`config.mk`:
```
export PLATFORM = ihp-sg13g2
export DESIGN_NAME = vgaram_arbiter
export DESIGN_NICKNAME = d
export VERILOG_FILES = /design/src/rtl/vgaram_pkg.sv /design/src/rtl/vgaram_clear_seq.sv /design/src/rtl/vgaram_arbiter.sv
export SDC_FILE = /design/constraint.sdc
export NUM_CORES = 1
export LEC_CHECK = 0
export CAP_MARGIN = 40
export CORE_MARGIN = 22
export CORE_UTILIZATION = 56
export CTS_BUF_LIST = sg13g2_buf_2
export DETAILED_ROUTE_END_ITERATION = 10
export DONT_BUFFER_PORTS = 1
export PLACE_DENSITY = 0.74
export SETUP_SLACK_MARGIN = 0.3
export SYNTH_ARGS = -nofsm -noshare
export SYNTH_HDL_FRONTEND = slang
export SYNTH_SLANG_ARGS = --single-unit
```
`constraint.sdc`:
```
create_clock -name clk -period 1.1 [get_ports clk]
set_input_delay 0.22 -clock clk [delete_from_list [all_inputs] [get_ports clk]]
set_output_delay 0.22 -clock clk [all_outputs]
set_load 0.02 [all_outputs]
```
`src/rtl/vgaram_pkg.sv`:
```
// Shared defaults and FSM state encoding for the VGA RAM write arbiter.
package vgaram_pkg;

  localparam int VGARAM_WIDTH     = 16;
  localparam int VGARAM_ADDR_BITS = 13;

  typedef enum logic [0:0] {
    IDLE  = 1'b0,
    CLEAR = 1'b1
  } vgaram_state_e;

  // Number of writes a full-screen fill issues for a given address width.
  function automatic int unsigned fill_length(input int unsigned addr_bits);
    return 32'd1 << addr_bits;
  endfunction

endpackage

```
`src/rtl/vgaram_clear_seq.sv`:
```
// Fill address sequencer: walks 0..2^ADDR_BITS-1 one step per cycle and flags
// the last address; wraps naturally back to 0.
module vgaram_clear_seq #(
  parameter int ADDR_BITS = 13
) (
  input  logic                 clk,
  input  logic                 reset,
  input  logic                 start_i,
  input  logic                 step_i,
  output logic [ADDR_BITS-1:0] addr_o,
  output logic                 last_o
);

  logic [ADDR_BITS-1:0] cnt_q, cnt_d;

  always_comb begin
    cnt_d = cnt_q;
    if (start_i) begin
      cnt_d = '0;
    end else if (step_i) begin
      cnt_d = cnt_q + 1'b1;
    end
  end

  always_ff @(posedge clk) begin
    if (reset) begin
      cnt_q <= '0;
    end else begin
      cnt_q <= cnt_d;
    end
  end

  assign addr_o = cnt_q;
  assign last_o = &cnt_q;

endmodule

```
`src/rtl/vgaram_arbiter.sv`:
```
// VGA RAM write arbiter: CPU and sprite writers share one registered write port,
// with a full-screen fill mode. Define VGARAM_CPU_PRIORITY_EN for fixed CPU priority.
module vgaram_arbiter
  import vgaram_pkg::*;
#(
  parameter int WIDTH         = VGARAM_WIDTH,
  parameter int RAM_ADDR_BITS = VGARAM_ADDR_BITS
) (
  input  logic                     clk,
  input  logic                     reset,
  input  logic                     cpu_req,
  input  logic [RAM_ADDR_BITS-1:0] cpu_addr,
  input  logic [WIDTH-1:0]         cpu_wdata,
  output logic                     cpu_gnt,
  input  logic                     spr_req,
  input  logic [RAM_ADDR_BITS-1:0] spr_addr,
  input  logic [WIDTH-1:0]         spr_wdata,
  output logic                     spr_gnt,
  input  logic                     clr_start,
  input  logic [WIDTH-1:0]         clr_value,
  output logic                     clr_busy,
  output logic                     ram_en,
  output logic [RAM_ADDR_BITS-1:0] ram_addr,
  output logic [WIDTH-1:0]         ram_wdata
);

  vgaram_state_e            state_q, state_d;
  logic [WIDTH-1:0]         clr_val_q, clr_val_d;
  logic                     ram_en_q, ram_en_d;
  logic [RAM_ADDR_BITS-1:0] ram_addr_q, ram_addr_d;
  logic [WIDTH-1:0]         ram_wdata_q, ram_wdata_d;
  logic                     last_spr_q, last_spr_d;

  logic                     cpu_first;
  logic                     fill_start;
  logic                     fill_step;
  logic                     fill_last;
  logic [RAM_ADDR_BITS-1:0] fill_addr;

`ifdef VGARAM_CPU_PRIORITY_EN
  assign cpu_first = 1'b1;
`else
  // Round-robin: the CPU wins a collision only if the sprite engine went last.
  assign cpu_first = last_spr_q;
`endif

  always_comb begin
    state_d     = state_q;
    clr_val_d   = clr_val_q;
    ram_en_d    = 1'b0;
    ram_addr_d  = ram_addr_q;
    ram_wdata_d = ram_wdata_q;
    last_spr_d  = last_spr_q;
    cpu_gnt     = 1'b0;
    spr_gnt     = 1'b0;
    fill_start  = 1'b0;
    fill_step   = 1'b0;

    unique case (state_q)
      IDLE: begin
        if (clr_start) begin
          state_d    = CLEAR;
          clr_val_d  = clr_value;
          fill_start = 1'b1;
        end else if (!reset) begin
          if (cpu_req && (!spr_req || cpu_first)) begin
            cpu_gnt     = 1'b1;
            ram_en_d    = 1'b1;
            ram_addr_d  = cpu_addr;
            ram_wdata_d = cpu_wdata;
            last_spr_d  = 1'b0;
          end else if (spr_req) begin
            spr_gnt     = 1'b1;
            ram_en_d    = 1'b1;
            ram_addr_d  = spr_addr;
            ram_wdata_d = spr_wdata;
            last_spr_d  = 1'b1;
          end
        end
      end
      CLEAR: begin
        fill_step   = 1'b1;
        ram_en_d    = 1'b1;
        ram_addr_d  = fill_addr;
        ram_wdata_d = clr_val_q;
        if (fill_last) begin
          state_d = IDLE;
        end
      end
      default: state_d = IDLE;
    endcase
  end

  always_ff @(posedge clk) begin
    if (reset) begin
      state_q     <= IDLE;
      clr_val_q   <= '0;
      ram_en_q    <= 1'b0;
      ram_addr_q  <= '0;
      ram_wdata_q <= '0;
      last_spr_q  <= 1'b1;
    end else begin
      state_q     <= state_d;
      clr_val_q   <= clr_val_d;
      ram_en_q    <= ram_en_d;
      ram_addr_q  <= ram_addr_d;
      ram_wdata_q <= ram_wdata_d;
      last_spr_q  <= last_spr_d;
    end
  end

  vgaram_clear_seq #(
    .ADDR_BITS(RAM_ADDR_BITS)
  ) u_clear_seq (
    .clk    (clk),
    .reset  (reset),
    .start_i(fill_start),
    .step_i (fill_step),
    .addr_o (fill_addr),
    .last_o (fill_last)
  );

  assign clr_busy  = (state_q == CLEAR);
  assign ram_en    = ram_en_q;
  assign ram_addr  = ram_addr_q;
  assign ram_wdata = ram_wdata_q;

endmodule

```
### Word-level counts from Yosys, hierarchy flattened

Index checks and enable logic that the tools add are counted.

| storage, ports and cells | value |
|---|---|
| register bits after elaboration | 61 |
| latch bits | 0 |
| RAM bits | 0 |
| bits in read-only memories | 0 |
| input port bits | 79 |
| output and inout port bits | 33 |
| word-level logic and storage cells | 48 |
| memories | 0 |

| cells by class | value |
|---|---|
| add/sub/neg operators | 1 |
| $mul | 0 |
| div/mod/pow operators | 0 |
| order comparisons | 0 |
| equality and inequality tests | 2 |
| shift-type cells | 0 |
| mux-type cells | 27 |
| bitwise logic cells | 2 |
| reduce and logical (&&, ||, !) cells | 9 |

Operators with widths:

| operator | count |
|---|---|
| 2-to-1 mux 16 bit | 3 |
| 2-to-1 mux 13 bit | 3 |
| case mux 16 bit (2 select lines) | 1 |
| case mux 13 bit (2 select lines) | 1 |
| 2-to-1 mux 1 bit | 17 |
| adder 13 x 1 -> 13 bit, second input constant | 1 |
| AND reduction 13 bit | 1 |
| case mux 1 bit (2 select lines) | 2 |
| AND reduction 2 bit | 2 |
| != test 3 bit, second input constant | 1 |
| AND reduction 3 bit | 1 |
| != test 2 bit, second input constant | 1 |
| inverter 1 bit | 2 |
| nonzero test 2 bit | 1 |
| OR reduction 2 bit | 1 |
| logical AND 1 bit | 1 |
| zero test 1 bit | 1 |
| logical OR 1 bit | 1 |

### Depth between registers and ports, before layout

Gate-level depths: netlist (run 1).

| depth | value |
|---|---|
| depth after elaboration | 7 |
| gate-level depth with buffers | 6 |
| depth with buffers taken out | 4 |

### Cells and area by module

From an unflattened synthesis (run 1), not the netlist that was laid out.

| second synthesis, totals | value |
|---|---|
| cells, all modules | 397 |
| area, all modules | 6,419.3 um^2 |

Modules (own cells, without submodules):

| module | times used | cells an instance | area each (um^2) | seq. area each (um^2) |
|---|---|---|---|---|
| vgaram_arbiter | 1 | 322 | 5,145.6 | 2,351.5 |
| vgaram_clear_seq | 1 | 75 | 1,273.7 | 636.9 |

### Worst setup path after synthesis (run 1)

OpenSTA, ideal clock, no wires.

| timing | value |
|---|---|
| path type | input -> output |
| start | input port spr_req |
| end | output port spr_gnt |
| arrival time | 937 ps |
| data required time | 880 ps |
| setup slack | -57 ps |
| stages | 6 |
| path buffers | 2 |
| cells stage by stage | nand2b_1 > nand2_1 > buf_4 > buf_8 > inv_1 > nor4_1 |

| on the way | value |
|---|---|
| cells in the longest elaborated chain, start to end | 7 |
| elaborated cells on any way between the ends | 8 |
| classes of those cells | 5 x mux; 3 x reduce/logical |

RTL lines:

| what | RTL line | text |
|---|---|---|
| from (decl) | vgaram_arbiter.sv:15 | `input logic spr_req,` |
| zero test 1 bit | vgaram_arbiter.sv:66 | `if (cpu_req && (!spr_req \|\| cpu_first)) begin` |
| logical OR 1 bit | vgaram_arbiter.sv:66 |  |
| logical AND 1 bit | vgaram_arbiter.sv:66 |  |
| 2-to-1 mux 1 bit (*) | vgaram_arbiter.sv:66 |  |
| 2-to-1 mux 1 bit (*) | vgaram_arbiter.sv:65 | `end else if (!reset) begin` |
| 2-to-1 mux 1 bit (*) | vgaram_arbiter.sv:61 | `if (clr_start) begin` |
| 2-to-1 mux 1 bit (*) | vgaram_arbiter.sv:59 | `unique case (state_q)` |
| to (decl) | vgaram_arbiter.sv:18 | `output logic spr_gnt,` |

Every way passes the cells marked *; elsewhere a longest branch is shown, timed or not.

### Worst setup path after layout (run 1)

| timing | value |
|---|---|
| start | register last_spr_q, in the netlist cpu_first |
| end | output port spr_gnt |

| on the way | value |
|---|---|
| cells in the longest elaborated chain, start to end | 6 |

RTL lines:

| what | RTL line | text |
|---|---|---|
| from (decl) | vgaram_arbiter.sv:32 | `logic last_spr_q, last_spr_d;` |
| from (signal assigned) | vgaram_arbiter.sv:108 | `last_spr_q <= last_spr_d;` |
| logical OR 1 bit | vgaram_arbiter.sv:66 |  |
| logical AND 1 bit | vgaram_arbiter.sv:66 |  |
| 2-to-1 mux 1 bit | vgaram_arbiter.sv:66 |  |
| 2-to-1 mux 1 bit | vgaram_arbiter.sv:65 |  |
| 2-to-1 mux 1 bit | vgaram_arbiter.sv:61 |  |
| 2-to-1 mux 1 bit | vgaram_arbiter.sv:59 |  |

Every way passes these cells.

==> results of run 1 <==
synthesized netlist by cell type, types with 4 or more instances:
cell	n	area share, %
o21ai_1	35	5.1
nand2b_1	4	0.58
buf_1	20	2.3
buf_8	6	2.3
a21oi_1	42	6.1
inv_1	5	0.44
dfrbpq_1	61	48
nor4_1	4	0.70
a21o_1	29	5.9
xnor2_1	11	2.6
nand2_1	64	7.4
mux2_1	26	7.6
nor2_1	20	2.3
nor2b_1	28	4.1
nor3_1	6	0.87
cell families after synthesis:
logic type	Yosys count	synth area share, %
and+or+nand+nor	140	18.62
AOI/OAI and AO/OA	106	17.08
DFF	61	47.84
buffers and inverters	35	5.780
muxes	26	7.552
xor gates and xnor gates	13	3.021
other	1	0.1162
routing by layer:
layer / part of all wire (%) / GRT usage (%) / vias up
Metal4: 3.7 / 0 / 0
Metal3: 43 / 13.28 / 96
Metal2: 53 / 22.09 / 1401
Metal1: - / - / 1552
Metal5: 0 / 0 / -
path summary, 6_finish.rpt:
| check | from | endpoint | cells past startpoint |
|---|---|---|---|
| worst max register to register | cpu_first | ram_addr[11] | 7 |
| worst min register to register | clr_val_q[8] | clr_val_q[8] | 2 |
| worst min-delay path | reset | ram_wdata[6] | 2 |
| worst max-delay path | cpu_first | spr_gnt | 6 |
where the power goes:
group          internal, mW  switching (mW)
combinational         0.344           0.270
sequential             3.13          0.0828
clock                 0.514           0.555
metrics by stage:
step	hold slack, ns	worst slack [ns]
final	0.03099	-0.1094
after global routing	-0.0008749	-0.2145
after CTS	0.002449	-0.1231
after detailed placement	0.2860	0.07244
after global placement	0.2826	0.1145
after floorplan	0.2729	0.09396
cell type report:
type                    count  area share (%)
multi-input cells         285           38.43
flip-flops and latches     61           36.19
clock inverters             3          0.1942
clock buffers              29           3.129
tie cells                  61           5.265
repair buffers             83           16.40
inverters                   5          0.3884
what timing repair did:
action	CTS	global route
hold endpoints to repair	18	16
resized for setup	103	33
pin swaps	34	13
endpoints found under the setup margin	91	93
hold buffers	15	4
setup buffers	17	4
flip-flops by register name, summed over array words and instances, names as in the netlist:
signal and flops:
clr_val_q 16, ram_wdata 16, ram_addr 13, u_clear_seq.addr_o 13
clr_busy 1, cpu_first 1, ram_en 1
cell usage in the layout, fill, tap and decap left out, types with 3 or more instances in the layout:
| cell type | n |
|---|---|
| dlygate4sd3_1 | 18 |
| mux2_1 | 26 |
| xnor2_1 | 11 |
| nand4_1 | 3 |
| nand3_1 | 3 |
| dfrbpq_2 | 30 |
| buf_1 | 20 |
| a21oi_1 | 24 |
| dfrbpq_1 | 31 |
| buf_16 | 7 |
| nor2_1 | 4 |
| nor2b_1 | 23 |
| nor3_2 | 6 |
| nand3b_1 | 3 |
| a21oi_2 | 18 |
| nor2b_2 | 6 |
| nand2_1 | 45 |
| nand2_2 | 19 |
| buf_8 | 18 |
| tiehi | 61 |
| a21o_1 | 29 |
| buf_2 | 46 |
| nor4_2 | 5 |
| inv_1 | 7 |
| nor2_2 | 17 |
| o21ai_1 | 35 |
==> flow_summary.toml, run 1 <==
[cts]
clock-sinks = 61
clk_latency_ns = 0.32
clockBufferDepth = 2
clockRootBuffer = "buf_2"
clk_pin_slew_ns = 0.06
cts_max_level = 4
numCtsBuffers = 17
cts_tree = "done"

[synthesis]
synth_ff_type = "dfrbpq_1"
seq_area_frac_synth_pct = 47.84
synth_warnings = 1
netlist_instances = 382
syn-cell-area_um2 = 6247
avgSynthCellArea_um2 = 16.35
ys_ff_latch = 61
ys_types = 27

[timing]
layout_setup_ws_ns = -0.1094
tightest_slew_ns = 0.3595
finalCritPeriodShare_pct = 109.9
fmax_ghz = 0.8268
drv_fanout = 2
max-slew-margin-rel_pct = 85.66
maxSlewViolCount = 0
hold_violations = 0
clock_skew_ns = 0.01060
setup_viol = 8
setup_tns_ns = -0.5121
rsz0062_at_grt = "true"
fin_crit_ns = 1.209

[hold_path]
hold_class = "input pin to flip-flop"

[drt]
wire_per_inst_um = 28.36
wl_metal4_um = 551
ant_nets = 0
wl_metal3_mm = 6.433
wl_metal2_mm = 7.961
drc = 0
first_pass_iters = 4
num_vias = 3049
drt-initial-drc-count = 202
detail_route.vias_per_cell = 5.786
routed_wl_mm = 14.95

[layout]
register_area_um2 = 3043
area_growth_pct = 34.59
final_core_util_pct = 78.37
nFillCells = 418
stdcell_area_um2 = 8408
multiInputGateArea_um2 = 3231
drive_gt1_share_pct = 33.59
fin_cells = 527
fin_nets = 593
n_antenna_cell = 0

[global_route]
grt_max_degree = 36
grt_pass1_vias = 3036
grt.total_usage_pct = 8.570
grt_pass1_wl_mm = 20.87
grt_overflow_total = 0
antenna_found_initial = 0

[die]
coreArea_um2 = 10730
io_pins = 112
start_util_pct = 58.23
die_w_um = 149.6
die_h_um = 149.6
dieArea_um2 = 22390
nWellTaps = 0
rows = 27

[pwr]
total_power_mw = 4.892
power.density_nw_per_um2 = 581.8
p_leak_nw = 213.5
peakVddDrop_mv = 5.333

[placement]
placed_area_um2 = 6873
dp.cells = 453
gp_congestion = 0.5632
portBuffers = 0
dpl.hpwl_mm = 10.21

[setup_path]
crit_chain = "nand2b_1, nand2_2, buf_8, inv_4, nor4_2, buf_2"
critPathKind = "flip-flop to output port"
slowest_stage = "dfrbpq_2"
worst-path-max-fanout = 3
startpoint_type = "flip-flop"
crit_arrival_ns = 0.99
slowest_delay_ns = 0.20
crit_path_end_kind = "output port"
reg2reg_slack_ns = -0.07
worstPathRequired_ns = 0.88
critPathBufInv = 3
cp_top_family = "simple AND/OR/NAND/NOR gates"

[status]
violations = "max-fanout violations, negative setup slack"
outcome = "finished, violations left"

[run]
max-cap-violations = 0
Power figures use the tool's default switching activity.
==> run 2: changes to the inputs <==
--- a/config.mk
+++ b/config.mk
@@ -7,11 +7,11 @@
 export LEC_CHECK = 0
 export CAP_MARGIN = 40
 export CORE_MARGIN = 22
-export CORE_UTILIZATION = 56
+export CORE_UTILIZATION = 60
 export CTS_BUF_LIST = sg13g2_buf_2
 export DETAILED_ROUTE_END_ITERATION = 10
 export DONT_BUFFER_PORTS = 1
-export PLACE_DENSITY = 0.74
+export PLACE_DENSITY = 0.79
 export SETUP_SLACK_MARGIN = 0.3
 export SYNTH_ARGS = -nofsm -noshare
 export SYNTH_HDL_FRONTEND = slang
==> run 2 against run 1 <==
The flow still finishes with violations (max-fanout violations, negative setup slack). Register-to-register slack got worse by 0.19 ns. Via count rose by 11%. Global-route usage is 1.5 points higher. Worst setup slack got worse by 0.15 ns. Clock power hardly changed. Non-clock buffer count grew 15. Critical path depth increased by 8. Sequential share of layout area down 0.83 points. Clock skew up 0.013 ns. Wire length is 15% higher. Clock-buffer cell count unchanged. Critical endpoint is now ram_addr[0]. Highest routed layer is now Metal5.
==> flow_summary.toml, run 2 (same netlist as run 1, synthesis figures left out) <==
[status]
outcome = "finished, violations left"
violations = "max-fanout violations, negative setup slack"

[setup_path]
slowest_stage = "dfrbpq_2"
critPathKind = "flip-flop to flip-flop"
cp_top_family = "buffers and inverters"
crit_arrival_ns = 1.56
slowest_delay_ns = 0.20
critPathBufInv = 10
worstPathRequired_ns = 1.30
crit_chain = "nand2b_2, buf_1, buf_2, buf_2, buf_2, buf_2, buf_2, buf_2, buf_1, buf_2, buf_1, nand3b_1, o21ai_1, o21ai_1"
startpoint_type = "flip-flop"
crit_path_end_kind = "flip-flop"
worst-path-max-fanout = 3
crit_top_cell = "buf_2"

[drt]
routed_wl_mm = 17.15
first_pass_iters = 5
detail_route.vias_per_cell = 6.249
num_vias = 3387
wire_per_inst_um = 31.65
drt-initial-drc-count = 259
drc = 0
ant_nets = 0

[layout]
nFillCells = 319
area_growth_pct = 37.90
drive_gt1_share_pct = 34.87
fin_nets = 608
fin_cells = 542
n_antenna_cell = 0
mostFrequentLayoutCells = "tiehi, buf_2, nand2_1"
layout_commonest_cell = "tiehi"

[timing]
fin_crit_ns = 1.359
setup_tns_ns = -3.225
finalCritPeriodShare_pct = 123.6
clock_skew_ns = 0.02324
max-slew-margin-rel_pct = 78.37
tightest_slew_ns = 0.5424
maxSlewViolCount = 0
rsz0062_at_grt = "true"
hold_violations = 0
drv_fanout = 2
fmax_ghz = 0.7356
setup_viol = 27
layout_setup_ws_ns = -0.2593

[pwr]
power.density_nw_per_um2 = 579.7
peakVddDrop_mv = 6.330
internal_power_mw = 4.016
combPwrFrac_pct = 13.6
switchingPower_uw = 977.6
p_sw_share_pct = 19.58
pwr-share-seq_pct = 64.3
p_leak_nw = 166.7
power.share.clock_pct = 22.1

[global_route]
grt_max_degree = 36
grt_overflow_total = 0
grt.total_usage_pct = 10.03
grt_pass1_vias = 3205
grt_pass1_wl_mm = 23.48
antenna_found_initial = 0

[hold_path]
hold_class = "input pin to flip-flop"

[run]
max-cap-violations = 0

[cts]
cts_tree = "done"
numCtsBuffers = 17
cts_max_level = 4
clockBufferDepth = 2
clock-sinks = 61
clockRootBuffer = "buf_2"
clk_latency_ns = 0.33
clk_pin_slew_ns = 0.07

[die]
rows = 26
nWellTaps = 0
die_h_um = 146.0
dieArea_um2 = 21330
io_pins = 112
coreArea_um2 = 10000
die_w_um = 146.0
start_util_pct = 62.46

[placement]
dp.cells = 450
gp_congestion = 0.5845
portBuffers = 0
dpl.hpwl_mm = 10.29
==> run 2: cell count changes in the layout (fill, tap and decap cells not counted), sizes merged <==
| cell | previous run | this run |
|---|---|---|
| dlygate4sd2 | 1 | 0 |
| buf | 93 | 107 |
| dlygate4sd3 | 18 | 20 |
==> run 2: layer usage <==
layer	vias to the layer above	global-route usage [%]	routed length (um)
Metal4	3	0.3244	1211
Metal5	-	0	17
Metal3	188	14.82	6949
Metal1	1587	-	-
Metal2	1609	26.43	8973
==> run 2: what timing repair did <==
action                                  CTS  global route
hold endpoints to repair                 18            23
resized for setup                       122            46
cloned                                    0             0
setup buffers                            28            10
pin swaps                                11            38
hold buffers                             17             3
endpoints found under the setup margin   92            93
==> run 2: final cells by class <==
cell class,instances,area (um2),area share (%)
clock buffer,29,263.1,3.054
clock inverter,3,16.33,0.1896
inverter,5,27.22,0.3159
multi-input combinational,285,3228,37.47
sequential,61,3046,35.36
tie,61,442.7,5.139
timing repair buffer,98,1591,18.47
==> run 2: path summary, 6_finish.rpt <==
check	slack [ns]	start	depth (start not counted)	end
setup / recovery	-0.26	cpu_first	14	ram_addr[0]
hold / removal	0.04	reset	2	ram_addr[0]
setup reg to reg	-0.26	cpu_first	14	ram_addr[0]
hold reg to reg	0.31	clr_val_q[10]	2	clr_val_q[10]
==> run 2: power by group through the flow <==
| stage | Sequential (mW) | Clock [mW] | Combinational, mW |
|---|---|---|---|
| finish | 3.21 | 1.10 | 0.678 |
| global route | 3.22 | 1.20 | 0.715 |
| CTS | 3.21 | 1.08 | 0.549 |
| detailed placement | 3.24 | 0 | 0.360 |
| global placement | 3.24 | 0 | 0.344 |
| floorplan | 3.22 | 0 | 0.344 |
==> run 2: through the flow <==
step                      cell area [um2]  util [%]  setup slack (ns)  hold WS (ns)  power (mW)
final                                8615     86.14           -0.2593       0.03998       4.994
after floorplan                      6873         -           0.09396        0.2729       3.564
after CTS                            8181     81.80           -0.1789     0.0004093       4.845
after detailed placement             6789     67.89          0.002527        0.2865       3.602
after global placement               6789     67.89           0.02799        0.2807       3.584
after global routing                 8615     86.14           -0.3403       0.01466       5.132
==> run 2: worst reg2reg max path, stage delays in order, from the launching register on <==
cell and delay, ns:
dfrbpq_2 0.20, nand2b_2 0.11, buf_1 0.07, buf_2 0.07, buf_2 0.07, buf_2 0.07, buf_2 0.07, buf_2 0.08
buf_2 0.07, buf_1 0.07, buf_2 0.08, buf_1 0.07, nand3b_1 0.04, o21ai_1 0.06, o21ai_1 0.10
